[config.mk]
export PLATFORM = ihp-sg13g2
export DESIGN_NAME = mem_arbiter
export DESIGN_NICKNAME = d
export VERILOG_FILES = /design/src/rtl/mem_arbiter.sv
export SDC_FILE = /design/constraint.sdc
export NUM_CORES = 1
export LEC_CHECK = 0
export BUFFER_PORTS_ARGS = -buffer_cell sg13g2_buf_4
export CORE_UTILIZATION = 52
export DETAILED_ROUTE_END_ITERATION = 12
export GPL_TIMING_DRIVEN = 0
export MAX_ROUTING_LAYER = Metal4
export PLACE_DENSITY = 0.87
export SLEW_MARGIN = 5
export SYNTH_ARGS = -nofsm -noshare
export SYNTH_HDL_FRONTEND = slang
export SYNTH_SLANG_ARGS = --single-unit
[constraint.sdc]
create_clock -name clk -period 1.45 [get_ports clk]
set_input_delay 0.145 -clock clk [delete_from_list [all_inputs] [get_ports clk]]
set_output_delay 0.145 -clock clk [all_outputs]
set_load 0.005 [all_outputs]
[src/rtl/mem_arbiter.sv]
// Two-port arbiter that shares one RAM controller port between instruction fetch and the data unit.
// Define MEM_ARB_RR_EN for round-robin arbitration; otherwise data has fixed priority over fetch.
module mem_arbiter #(
    parameter int ADDR_W  = 16,
    parameter int DATA_W  = 32,
    parameter int TIMEOUT = 255
) (
    input  logic              clk,
    input  logic              rst,
    input  logic              f_req,
    input  logic [ADDR_W-1:0] f_addr,
    output logic              f_gnt,
    output logic              f_ready,
    output logic [DATA_W-1:0] f_rdata,
    input  logic              d_req,
    input  logic              d_we,
    input  logic [ADDR_W-1:0] d_addr,
    input  logic [DATA_W-1:0] d_wdata,
    output logic              d_gnt,
    output logic              d_ready,
    output logic [DATA_W-1:0] d_rdata,
    output logic              err,
    output logic [ADDR_W-1:0] ram_addr,
    output logic [DATA_W-1:0] ram_wdata,
    output logic              ram_read,
    output logic              ram_write,
    input  logic              ram_busy,
    input  logic              ram_data_ready,
    input  logic [DATA_W-1:0] ram_out
);

    typedef enum logic [1:0] {
        IDLE  = 2'd0,
        ISSUE = 2'd1,
        WAIT  = 2'd2
    } state_t;

    localparam logic [7:0] LAST_CNT = 8'(TIMEOUT - 1);

    state_t     state_r;
    logic [7:0] cnt_r;
    logic       we_r;
    logic       pick_data_s;

`ifdef MEM_ARB_RR_EN
    logic       last_data_r;

    // Round-robin winner: on a tie the requester that did not complete last wins
    always_comb begin
        pick_data_s = 1'b0;
        if (d_req && f_req) begin
            pick_data_s = ~last_data_r;
        end else begin
            pick_data_s = d_req;
        end
    end
`else
    // Fixed-priority winner: data over fetch
    always_comb begin
        pick_data_s = 1'b0;
        if (d_req) begin
            pick_data_s = 1'b1;
        end else begin
            pick_data_s = 1'b0;
        end
    end
`endif

    // Arbitration FSM with registered grants, strobes, completions and read data
    always_ff @(posedge clk) begin
        if (rst) begin
            state_r   <= IDLE;
            cnt_r     <= 8'd0;
            we_r      <= 1'b0;
            f_gnt     <= 1'b0;
            f_ready   <= 1'b0;
            f_rdata   <= {DATA_W{1'b0}};
            d_gnt     <= 1'b0;
            d_ready   <= 1'b0;
            d_rdata   <= {DATA_W{1'b0}};
            err       <= 1'b0;
            ram_addr  <= {ADDR_W{1'b0}};
            ram_wdata <= {DATA_W{1'b0}};
            ram_read  <= 1'b0;
            ram_write <= 1'b0;
`ifdef MEM_ARB_RR_EN
            last_data_r <= 1'b0;
`endif
        end else begin
            ram_read  <= 1'b0;
            ram_write <= 1'b0;
            f_ready   <= 1'b0;
            d_ready   <= 1'b0;
            err       <= 1'b0;
            case (state_r)
                IDLE: begin
                    // No arbitration while a completion pulse is out, so the finishing requester can drop req
                    if (!ram_busy && !f_ready && !d_ready) begin
                        if (f_gnt || d_gnt) begin
                            ram_read  <= ~we_r;
                            ram_write <= we_r;
                            state_r   <= ISSUE;
                        end else if (d_req || f_req) begin
                            if (pick_data_s) begin
                                d_gnt     <= 1'b1;
                                ram_addr  <= d_addr;
                                ram_wdata <= d_wdata;
                                we_r      <= d_we;
                                ram_read  <= ~d_we;
                                ram_write <= d_we;
                            end else begin
                                f_gnt     <= 1'b1;
                                ram_addr  <= f_addr;
                                ram_wdata <= {DATA_W{1'b0}};
                                we_r      <= 1'b0;
                                ram_read  <= 1'b1;
                                ram_write <= 1'b0;
                            end
                            state_r <= ISSUE;
                        end else begin
                            state_r <= IDLE;
                        end
                    end else begin
                        state_r <= IDLE;
                    end
                end
                ISSUE: begin
                    if (ram_busy) begin
                        state_r <= IDLE;
                    end else begin
                        cnt_r   <= 8'd0;
                        state_r <= WAIT;
                    end
                end
                WAIT: begin
                    if (ram_data_ready || cnt_r == LAST_CNT) begin
                        if (f_gnt) begin
                            f_ready <= 1'b1;
                            if (!ram_data_ready) begin
                                f_rdata <= {DATA_W{1'b0}};
                            end else if (!we_r) begin
                                f_rdata <= ram_out;
                            end else begin
                                f_rdata <= f_rdata;
                            end
                        end else begin
                            d_ready <= 1'b1;
                            if (!ram_data_ready) begin
                                d_rdata <= {DATA_W{1'b0}};
                            end else if (!we_r) begin
                                d_rdata <= ram_out;
                            end else begin
                                d_rdata <= d_rdata;
                            end
                        end
                        err     <= ~ram_data_ready;
                        f_gnt   <= 1'b0;
                        d_gnt   <= 1'b0;
                        cnt_r   <= cnt_r + 8'd1;
                        state_r <= IDLE;
`ifdef MEM_ARB_RR_EN
                        last_data_r <= d_gnt;
`endif
                    end else begin
                        cnt_r <= cnt_r + 8'd1;
                    end
                end
                default: begin
                    state_r <= IDLE;
                end
            endcase
        end
    end

endmodule

# --- Word level (Yosys, flattened, before mapping) ---
# Cells that the tools add are included.
totals:
  regBits: 130
  latch_bits: 0
  mem_bits_rw: 0
  romBits: 0
  in_bits: 103
  out_inout_bits: 119
  elab_cells: 86
  memories: 0
classes:
  add_sub_neg: 1
  multipliers: 0
  n_div: 0
  magnitude_cmp: 0
  eq_ne: 11
  shift: 0
  mux: 32
  n_bitwise: 9
  reduce_logical: 19
op_table:
  columns: ["op", "count"]
  rows:
  - ["2-to-1 mux 32 bit", 3]
  - ["2-to-1 mux 1 bit", 20]
  - ["2-to-1 mux 16 bit", 1]
  - ["!= test 2 bit (second input constant)", 8]
  - ["one-hot mux 8 bit (2 select lines)", 1]
  - ["AND reduction 4 bit", 3]
  - ["AND reduction 6 bit", 2]
  - ["NOT 1 bit", 9]
  - ["adder 8 x 1 -> 8 bit (second input constant)", 1]
  - ["equality test 8 bit (second input constant)", 1]
  - ["2-to-1 mux 8 bit", 1]
  - ["2-to-1 mux 2 bit", 3]
  - ["one-hot mux 2 bit (3 select lines)", 1]
  - ["OR reduction 3 bit", 2]
  - ["one-hot mux 1 bit (2 select lines)", 2]
  - ["nonzero test 2 bit", 2]
  - ["logical NOT 1 bit", 3]
  - ["logical OR 1 bit", 3]
  - ["equality test 2 x 1 -> 1 bit (second input constant)", 1]
  - ["equality test 2 bit (second input constant)", 1]
  - ["logical AND 1 bit", 2]
  - ["logical NOT 2 bit", 1]
  - ["AND reduction 2 bit", 1]

# --- Longest topological paths before layout ---
# Gate-level depths: netlist (run 1).
logic_depth:
  depth_word: 6
  mapped_depth: 7
  mapped_depth_nobuf: 4

# --- Worst setup path before layout (run 1) ---
# No wires, ideal clock.
synth_path:
  path_type: "reg2reg"
  from: "reg state_r[1]"
  to: "reg ram_wdata[10]"
  setup_time_ns: 0.116
  arrival_ns: 1.048
  required_ns: 1.334
  setup_slack_ns: 0.286
  path_stages_with_launch: 7
  path_buffers: 2
  synth_period_minus_slack_ns: 1.164
  path_cell_list: "dfrbpq_1 > or4_1 > or3_1 > buf_4 > nor3_2 > buf_8 > a21o_1"
synth_between:
  elab_chain_cells: 2
synth_lines:
  columns: ["element", "line_no", "source"]
  rows:
  - ["from (decl)", "40", "state_t state_r;"]
  - ["from (signal assigned)", "72", "state_r <= IDLE;"]
  - ["from (signal assigned)", "102", "state_r <= ISSUE;"]
  - ["from (signal assigned)", "119", "state_r <= ISSUE;"]
  - ["logical NOT 2 bit", "95", "case (state_r)"]
  - ["AND reduction 4 bit (no source line)", null, null]
  - ["to (signal assigned)", "83", "ram_wdata <= {DATA_W{1'b0}};"]
  - ["to (signal assigned)", "107", "ram_wdata <= d_wdata;"]
  - ["to (signal assigned)", "114", "ram_wdata <= {DATA_W{1'b0}};"]
  - ["to (decl)", "24", "output logic [DATA_W-1:0] ram_wdata,"]
# No other way between the ends.
# A chain may end at the register's enable or synchronous reset.

# --- Worst setup path after layout (run 1) ---
layout_path:
  from: "reg state_r[0]"
  to: "reg ram_addr[13]"
layout_between:
  elab_chain_cells: 2
layout_lines:
  columns: ["element", "line_no", "source"]
  rows:
  - ["logical NOT 2 bit", "95", null]
  - ["AND reduction 4 bit (no source line)", null, null]
  - ["to (signal assigned)", "82", "ram_addr <= {ADDR_W{1'b0}};"]
  - ["to (signal assigned)", "106", "ram_addr <= d_addr;"]
  - ["to (signal assigned)", "113", "ram_addr <= f_addr;"]
  - ["to (decl)", "23", "output logic [ADDR_W-1:0] ram_addr,"]
# No other way between the ends.

==> impl_results.md, run 1 <==
* Vias in the first global route at 6348
* Cell Chain, Critical Path: or4_1 > nor4_2 > buf_4 > buf_2 > buf_2 > nor2_1 > nor3_2
* Sw power at 1810 uW
* Initial detailed-routing violation count at 453
* Hold EP: state_r[1]
* Final Hold Fails at 0
* Antenna viol nets, final at 0
* Die Y at 183 um
* H-tree depth at 5
* Clk root buf: buf_8
* Pins Over Slew Limit at 0
* Largest net degree at the start of global routing at 17
* Worst path required time at 1.68 ns
* First-pass DRT Iterations at 5
* Worst hold path depth at 4
* Clk pin slew, worst setup/hold paths at 0.03 ns
* Setup TNS at 0 ns
* Pwr dens at 584 nW/um^2
* Synth cell types at 28
* Reg2Reg Capture Point: ram_addr[13]
* Total leakage power at 0.393 uW
* CTS max path bufs at 3
* CP Max Fanout at 8
* Initial Util at 53.8%
* Worst EP arrival at 1.63 ns
* Maxcap violations at 0
* Synth top area cells: dfrbpq_1 (56%), mux2_1 (13%), nor3_1 (6.9%)
* Grt ovf at 0
* Slew headroom at 85.6%
* Most frequent cell after synthesis: dfrbpq_1
* Synthesized flop and latch total at 130
* List of most frequent post-synthesis cells: dfrbpq_1 (130), nor3_1 (87), mux2_1 (81), inv_1 (71), nor2b_1 (66)
* Worst stage delay on the critical path at 0.26 ns
* P_int at 8710 uW
* Initial antenna violation count at 0
* Worst Path Buf+Inv at 3
* Max Freq at 714 MHz
* Ant. Diodes at 0
* Hold Crit Class: primary input to flip-flop
* GPL Wtd Cong at 0.744
* Reg2reg start: state_r[0]
* Cell family with most CP delay: simple AND/OR/NAND/NOR gates
* Hold Crit Start: ram_busy
* Area Growth Syn to Fin at 58.2%
* Setup Crit Path Kind: flip-flop to flip-flop
* Synth top area share at 55.9%
* Syn_area_per_cell at 18.4 um^2
* IO Pins at 222
* TAP cells at 0
* Mapped Area at 11400 um^2
* DP HPWL at 21.7 mm
* Tot Pwr at 10500 uW
* Die area at 33500 um^2
* Min cycle time layout at 1.40 ns
* Via count at 6005
* Worst slew pin tran at 0.362 ns
* # rows at 38
* Yosys warns at 1
* Skew final at 0.00831 ns
* Number of CTS-inserted buffers at 49
* Crit end category: flip-flop
* Filler cells at 642
* Hold WS at 0.0297 ns
* Synth area leader: dfrbpq_1
* Top FF cell, synth: dfrbpq_1
* Skew-Pair Late Insertion Delay at 0.37 ns
* Core area at 21200 um^2
* Post-Synthesis Cells at 619
* Final WL at 33.2 mm
* Post-DR vias/cell at 5.47
* Max-fanout violation count at 1
* Logic pwr share at 7.8%
* Sequential area share after synthesis at 55.9%
* Die width at 183 um
* Fraction of layout cells with a size suffix above 1 at 28.6%
* Crit path max-delay cell type: or4_1
* Port Buffer Count at 220
* WL/cell at 30.3 um
* Reg power frac at 48.0%
* Failing checks: max-fanout violations
* CTS tree: built
* Net count of the finished layout at 1200
* Post-route DRC at 0
* Worst r2r path cells at 7
* Sink Count at 130
* Period utilisation layout at 96.6%
* Peak supply drop at 11200 uV
* Switching portion of total power at 17.2%
* Flop-to-flop setup slack at 0.05 ns
* Final Setup Violations at 0
* Clock power share at 44.2%
* CP most frequent cell: buf_2
* Worst setup SP type: flip-flop
* Status: finished, violations left
* Total track usage at 18.5%
* First-pass GRT wire length at 49.8 mm
==> stage by stage <==
step | setup WS, ns | util, % | cell area (um^2) | instances
finish | 0.0495 | 85.2 | 18000 | 1097
CTS | 0.0197 | 84.7 | 17900 | 1095
floorplan | 0.286 | - | 12300 | 748
detailed placement | -0.0846 | 74.7 | 15800 | 1008
global placement | 0.128 | 73.3 | 15500 | 968
global route | -0.0152 | 85.2 | 18000 | 1097
==> layer usage <==
layer	wire, um	up-vias	GRT usage [%]	share of wire [%]
Metal1	-	2981	-	-
Metal3	14100	224	19.5	42
Metal5	0	-	-	0
Metal2	17600	2800	35.4	53
Metal4	1550	0	0.429	4.7
==> worst register-to-register path: stages (launching register included) <==
cell      delay [ns]
dfrbpq_1        0.19
or4_1           0.26
nor4_2          0.19
buf_4           0.16
buf_2           0.11
buf_2           0.15
nor2_1          0.10
nor3_2          0.11
==> logic make-up after synthesis <==
family	count (synthesis)	share of synthesized area, %
xor+xnor	1	0.127
flops	130	55.9
other cells	1	0.0637
buf+inv	119	7.45
mux	81	12.9
compound gates	56	5.57
simple gates	231	18.0
==> how the worst max path moves through the flow <==
stage                         from       endpoint  slack, ns  cells past startpoint
floorplan               state_r[1]  ram_wdata[10]       0.29                      6
global placement          ram_busy  ram_wdata[15]       0.13                      7
detailed placement  ram_data_ready    d_rdata[21]      -0.08                      9
CTS                 ram_data_ready    f_rdata[18]       0.02                     10
global route              cnt_r[0]    d_rdata[19]      -0.02                      8
finish                  state_r[0]   ram_addr[13]       0.05                      7
==> sequential cells by signal (all words and copies together) (netlist names), 2 cells and up <==
register   cells
ram_addr      16
state_r        2
f_rdata       32
d_rdata       32
cnt_r          8
ram_wdata     32
==> timing repair <==
item,in CTS,in global routing
hold buffers,34,0
endpoints found under the setup margin,76,95
setup buffers,2,4
pin swaps,1,2
hold endpoints to repair,34,0
gates resized for setup,7,20
==> power groups by stage <==
stage | Clock [uW] | Sequential, uW | Combinational (uW)
after floorplan | 0 | 5070 | 295
after global placement | 0 | 5080 | 639
after detailed placement | 0 | 5080 | 677
after CTS | 4630 | 5050 | 754
after global routing | 4860 | 5060 | 881
final | 4650 | 5050 | 821
==> area by class of cell <==
cell class	count	area, um^2	area share [%]
Sequential cell	130	6370	35.3
Multi-Input combinational cell	369	4220	23.4
Tie cell	130	943	5.23
Buffer	46	455	2.53
Inverter	71	386	2.14
Timing Repair Buffer	300	4140	22.9
Clock inverter	2	10.9	0.0604
Clock buffer	49	1500	8.34
==> layout by cell type (no fill, tap or decap), types with 5 or more instances in the layout <==
cell type,n
buf_4,229
dfrbpq_1,130
tiehi,130
nor3_1,83
mux2_1,81
inv_1,73
nor2b_1,66
buf_1,55
nor2_1,45
buf_8,37
a21o_1,34
dlygate4sd3_1,34
buf_2,24
buf_16,16
a21oi_1,14
nand2_1,9
o21ai_1,6
nor3_2,5
No activity file was read; power rests on OpenSTA's default activity.
==> inputs of run 2 (changes only) <==
--- a/config.mk
+++ b/config.mk
@@ -6,11 +6,11 @@
 export NUM_CORES = 1
 export LEC_CHECK = 0
 export BUFFER_PORTS_ARGS = -buffer_cell sg13g2_buf_4
-export CORE_UTILIZATION = 52
+export CORE_UTILIZATION = 40
 export DETAILED_ROUTE_END_ITERATION = 12
 export GPL_TIMING_DRIVEN = 0
 export MAX_ROUTING_LAYER = Metal4
-export PLACE_DENSITY = 0.87
+export PLACE_DENSITY = 0.71
 export SLEW_MARGIN = 5
 export SYNTH_ARGS = -nofsm -noshare
 export SYNTH_HDL_FRONTEND = slang
==> impl_results.md, run 2 (same netlist as run 1, synthesis figures left out) <==
* Commonest non-fill, non-tap cell in the layout: buf_4
* DP HPWL at 22.0 mm (+1.4%)
* Port Buffer Count at 220 (unchanged)
* Die Y at 204 um (+11%)
* Clk root buf: buf_8
* Largest net degree at the start of global routing at 17 (unchanged)
* Filler cells at 1364 (+110%)
* Clk pin slew, worst setup/hold paths at 0.02 ns (about the same)
* Worst path required time at 1.69 ns (about the same)
* Antenna viol nets, final at 0 (unchanged)
* Max Freq at 706 MHz (-1.1%)
* Vias in the first global route at 5959 (-6.1%)
* Core area at 28000 um^2 (+32%)
* Grt ovf at 0 (unchanged)
* Die area at 41500 um^2 (+24%)
* GPL Wtd Cong at 0.740 (-0.58%)
* Top flop regs: d_rdata (32), f_rdata (32), ram_wdata (32)
* Hold WS at 0.0494 ns (+0.0198 ns)
* Status: finished, violations left
* Footprint of the multi-input gates at 4190 um^2 (-0.73%)
* Metal4 WL at 275 um (-82%)
* Post-DR vias/cell at 4.96 (-9.4%)
* Crit end category: flip-flop
* Failing checks: max-fanout violations
* FF/Latch Area at 6370 um^2 (unchanged)
* Max-fanout violation count at 1 (unchanged)
* Skew final at 0.00671 ns (-0.00160 ns)
* Worst EP arrival at 1.66 ns (+0.03 ns)
* Fraction of layout cells with a size suffix above 1 at 28.1% (-0.52 points)
* Hold Crit Class: primary input to flip-flop
* Total leakage power at 0.783 uW (+99%)
* Worst setup SP type: primary input
* First-pass DRT Iterations at 4 (-1)
* Die width at 204 um (+11%)
* WL/cell at 25.7 um (-15%)
* Initial detailed-routing violation count at 254 (-44%)
* Post-route DRC at 0 (unchanged)
* Final Hold Fails at 0 (unchanged)
* DP Area at 15800 um^2 (unchanged)
* Initial Util at 40.7% (-13 points)
* Wl on Metal2 at 14.2 mm (-19%)
* Peak supply drop at 6400 uV (-43%)
* Metal3 routed WL at 13.7 mm (-3.0%)
* Setup Crit Path Kind: primary input to flip-flop
* Initial antenna violation count at 0 (unchanged)
* Number of CTS-inserted buffers at 49 (unchanged)
* Total track usage at 12.6% (-5.9 points)
* Area Growth Syn to Fin at 58.2% (about the same)
* Setup TNS at 0 ns (unchanged)
* Pins Over Slew Limit at 0 (unchanged)
* Most frequent cells in the layout: buf_4 (234), dfrbpq_1 (130), tiehi (130), nor3_1 (87), mux2_1 (81)
* # rows at 44 (+16%)
* First-pass GRT wire length at 42.5 mm (-15%)
* Maxcap violations at 0 (unchanged)
* Final Setup Violations at 0 (unchanged)
* Skew-Pair Late Insertion Delay at 0.37 ns (about the same)
* Highest Signal Layer: Metal4
* Post-route cell area at 18000 um^2 (about the same)
* Worst slew pin tran at 0.343 ns (-0.0192 ns)
* IO Pins at 222 (unchanged)
* H-tree depth at 5 (unchanged)
* TAP cells at 0 (unchanged)
* Pwr dens at 576 nW/um^2 (-1.3%)
* Sink Count at 130 (unchanged)
* Min cycle time layout at 1.42 ns (+0.0153 ns)
* CTS tree: built
* CP Max Fanout at 8 (unchanged)
* CTS max path bufs at 3 (unchanged)
* Period utilisation layout at 97.6% (+1.1 points)
* Final WL at 28.1 mm (-15%)
* Slew headroom at 86.3% (+0.77 points)
* Net count of the finished layout at 1199 (-0.083%)
* Via count at 5437 (-9.5%)
* Unrepaired setup endpoints after global routing: no
* Ant. Diodes at 0 (unchanged)
==> run 2: per-stage QoR <==
| stage | utilization [%] | cells | power (uW) | setup WS [ns] |
|---|---|---|---|---|
| final | 64.3 | 1096 | 10400 | 0.0343 |
| after global routing | 64.3 | 1096 | 10700 | 0.00114 |
| after CTS | 64.0 | 1095 | 10400 | 0.00454 |
| after detailed placement | 56.4 | 1008 | 5770 | -0.165 |
| after global placement | 55.4 | 968 | 5730 | 0.116 |
| after floorplan | - | 748 | 5370 | 0.286 |
==> run 2: cell type report <==
type,instances,share of cell area (%)
Buffer,48,2.64
Clock buffer,49,8.35
Clock inverter,2,0.0604
Inverter,71,2.14
Multi-Input combinational cell,369,23.3
Sequential cell,130,35.3
Tie cell,130,5.23
Timing Repair Buffer,297,23.0
==> run 2: layer usage <==
layer   GRT usage [%]  vias to the layer above
Metal4              0                        0
Metal3           15.5                       52
Metal5              -                        -
Metal2           21.6                     2406
Metal1              -                     2979
==> run 2: timing repair <==
action / 4_1_cts / 5_1_grt
hold endpoints to repair: 35 / 0
setup buffers: 1 / 1
gates resized for setup: 6 / 20
pin swaps: 1 / 1
hold buffers: 35 / 0
endpoints found under the setup margin: 75 / 92
==> run 2: worst paths after layout <==
kind	startpoint	to	slack [ns]	cells after the start
min reg2reg	ram_addr[2]	ram_addr[2]	0.32	2
max reg2reg	state_r[0]	ram_wdata[23]	0.08	8
min	ram_out[7]	d_rdata[7]	0.05	4
max	ram_busy	ram_wdata[23]	0.03	10
==> run 2: where the power goes <==
group,internal [uW],switching (uW)
combinational,433,332
sequential,5000,42.2
clock,3270,1310
total,8700,1680
==> run 2: worst max-delay path, cell delays in order <==
cell and delay [ns]:
dlygate4sd3_1 0.37, buf_4 0.08, or4_1 0.26, or3_1 0.15, buf_4 0.09, nor3_2 0.12
buf_8 0.12, buf_8 0.07, buf_2 0.12, a21o_1 0.13
==> inputs of run 3 (changes only) <==
--- a/config.mk
+++ b/config.mk
@@ -6,11 +6,12 @@
 export NUM_CORES = 1
 export LEC_CHECK = 0
 export BUFFER_PORTS_ARGS = -buffer_cell sg13g2_buf_4
-export CORE_UTILIZATION = 40
+export CORE_UTILIZATION = 35
 export DETAILED_ROUTE_END_ITERATION = 12
 export GPL_TIMING_DRIVEN = 0
 export MAX_ROUTING_LAYER = Metal4
-export PLACE_DENSITY = 0.71
+export PLACE_DENSITY = 0.64
+export SETUP_SLACK_MARGIN = 0.3
 export SLEW_MARGIN = 5
 export SYNTH_ARGS = -nofsm -noshare
 export SYNTH_HDL_FRONTEND = slang
==> impl_results.md, run 3 (same netlist as run 1, synthesis figures left out) <==
* Post-DR vias/cell at 4.89 (-1.4%)
* Unrepaired setup endpoints after global routing: yes
* Metal2 global-route usage at 19.4% (-2.2 points)
* Vias in the first global route at 6269 (+5.2%)
* Maxcap violations at 0 (unchanged)
* Pins Over Slew Limit at 0 (unchanged)
* Initial antenna violation count at 0 (unchanged)
* Pre-CTS setup slack at -0.179 ns (-0.0141 ns)
* # rows at 47 (+6.8%)
* Metal4 WL at 409 um (+49%)
* Reg2reg start: state_r[0]
* Die Y at 215 um (+5.7%)
* First-pass GRT wire length at 44.4 mm (+4.5%)
* Fraction of layout cells with a size suffix above 1 at 32.3% (+4.2 points)
* Final WL at 29.5 mm (+4.9%)
* Period utilisation layout at 87.0% (-11 points)
* P_int at 8830 uW (+1.5%)
* Via count at 5556 (+2.2%)
* Total leakage power at 0.979 uW (+25%)
* Net count of the finished layout at 1239 (+3.3%)
* Pwr dens at 547 nW/um^2 (-5.1%)
* Crit end category: flip-flop
* Most Crowded Layer GR: Metal2
* H-tree depth at 5 (unchanged)
* Min cycle time layout at 1.26 ns (-0.154 ns)
* Max Freq at 793 MHz (+12%)
* Setup TNS at 0 ns (unchanged)
* Final Setup Violations at 0 (unchanged)
* Die area at 46400 um^2 (+12%)
* Number of CTS-inserted buffers at 49 (unchanged)
* Failing checks: max-fanout violations
* Port Buffer Count at 220 (unchanged)
* FF/Latch Area at 6380 um^2 (+0.14%)
* Status: finished, violations left
* Logic pwr share at 8.8% (+1.4 points)
* Core area at 32000 um^2 (+14%)
* Top flop regs: d_rdata (32), f_rdata (32), ram_wdata (32)
* CTS tree: built
* Most frequent cells in the layout: buf_4 (225), tiehi (130), dfrbpq_1 (125), mux2_1 (81), buf_1 (76)
* DP HPWL at 22.3 mm (+1.1%)
* Worst setup SP type: flip-flop
* Antenna viol nets, final at 0 (unchanged)
* Clk pin slew, worst setup/hold paths at 0.02 ns (about the same)
* Tot Pwr at 10600 uW (+1.7%)
* Total track usage at 11.7% (-0.92 points)
* Setup Crit Path Kind: flip-flop to flip-flop
* Clk root buf: buf_8
* TAP cells at 0 (unchanged)
* Post-route DRC at 0 (unchanged)
* IO Pins at 222 (unchanged)
* Slew headroom at 89.4% (+3.1 points)
* Metal3 routed WL at 14.3 mm (+4.5%)
* GPL Wtd Cong at 0.735 (-0.69%)
* Wl on Metal2 at 14.8 mm (+4.5%)
* Initial Util at 35.6% (-5.0 points)
* Skew final at 0.00485 ns (-0.00186 ns)
* Metal4 Use GR at 0.0571% (+0.057 points)
* Filler cells at 1624 (+19%)
* Hold Crit Start: ram_out[19]
* Peak supply drop at 8290 uV (+29%)
* Switching portion of total power at 16.4% (+0.22 points)
* GR Util Metal3 at 14.9% (-0.61 points)
* Commonest non-fill, non-tap cell in the layout: buf_4
* CP Max Fanout at 8 (unchanged)
* Area Growth Syn to Fin at 69.5%
* Initial detailed-routing violation count at 200 (-21%)
* Footprint of the multi-input gates at 4380 um^2 (+4.4%)
* Final WS setup at 0.188 ns (+0.154 ns)
* Sink Count at 130 (unchanged)
* WL/cell at 26.0 um (+1.3%)
* Skew-Pair Late Insertion Delay at 0.37 ns (about the same)
* Final Hold Fails at 0 (unchanged)
* Ant. Diodes at 0 (unchanged)
* First-pass DRT Iterations at 6 (+2)
* Hold Crit Class: primary input to flip-flop
* Clock power share at 43.4% (-0.7 points)
* Worst path required time at 1.69 ns (about the same)
* Reg power frac at 47.8% (-0.8 points)
* Worst slew pin tran at 0.266 ns (-0.0765 ns)
* CTS max path bufs at 3 (unchanged)
* Grt ovf at 0 (unchanged)
* Worst EP arrival at 1.51 ns (-0.15 ns)
* Critical path launch point: state_r[0]
* Max-fanout violation count at 1 (unchanged)
* Sw power at 1740 uW (+3.1%)
* Die width at 215 um (+5.7%)
* Largest net degree at the start of global routing at 17 (unchanged)
## run 3: through the flow
step	hold WS (ns)	util [%]	instance area [um^2]	cells
2_1_floorplan	0.204	-	12300	748
3_3_place_gp	0.303	48.6	15500	968
3_5_place_dp	0.302	49.5	15800	1008
4_1_cts	0.0207	58.8	18800	1121
5_1_grt	0.0237	60.4	19300	1136
6_report	0.0464	60.4	19300	1136
## run 3: timing repair
| item | CTS | global route |
|---|---|---|
| endpoints found under the hold margin | 35 | 0 |
| resized for setup | 98 | 47 |
| endpoints found under the setup margin | 119 | 121 |
| setup buffers | 27 | 15 |
| pin swaps | 14 | 16 |
| hold buffers | 35 | 0 |
## run 3: layer usage
layer / up-vias / share of wire [%]
Metal1: 3061 / -
Metal2: 2433 / 50
Metal3: 62 / 48
Metal4: 0 / 1.4
Metal5: - / 0
## run 3: layout make-up
type | instances | area share, %
Inverter | 71 | 2.00
Timing Repair Buffer | 337 | 25.8
Buffer | 48 | 3.80
Sequential cell | 130 | 33.0
Clock buffer | 49 | 7.79
Clock inverter | 2 | 0.0563
Multi-Input combinational cell | 369 | 22.7
Tie cell | 130 | 4.88
## run 3: path summary, 6_finish.rpt
check | to | slack [ns] | cells after the start
worst max-delay path | ram_wdata[2] | 0.19 | 8
worst min-delay path | f_rdata[19] | 0.05 | 4
worst min register to register | f_gnt | 0.30 | 2
worst max register to register | ram_wdata[2] | 0.19 | 8
## run 3: critical path, cell delays in order (launching register included)
cell and delay (ns):
dfrbpq_2 0.18, or4_1 0.24, buf_1 0.09, nor4_2 0.17, buf_8 0.15, buf_8 0.08, buf_8 0.08, nor3_1 0.04
a21o_1 0.12
## run 3: power groups by stage
| stage | Combinational (uW) | Clock [uW] | Sequential [uW] |
|---|---|---|---|
| after floorplan | 295 | 0 | 5070 |
| after global placement | 655 | 0 | 5080 |
| after CTS | 861 | 4640 | 5050 |
| final | 935 | 4590 | 5050 |
| after global routing | 1010 | 4830 | 5050 |
| after detailed placement | 686 | 0 | 5080 |
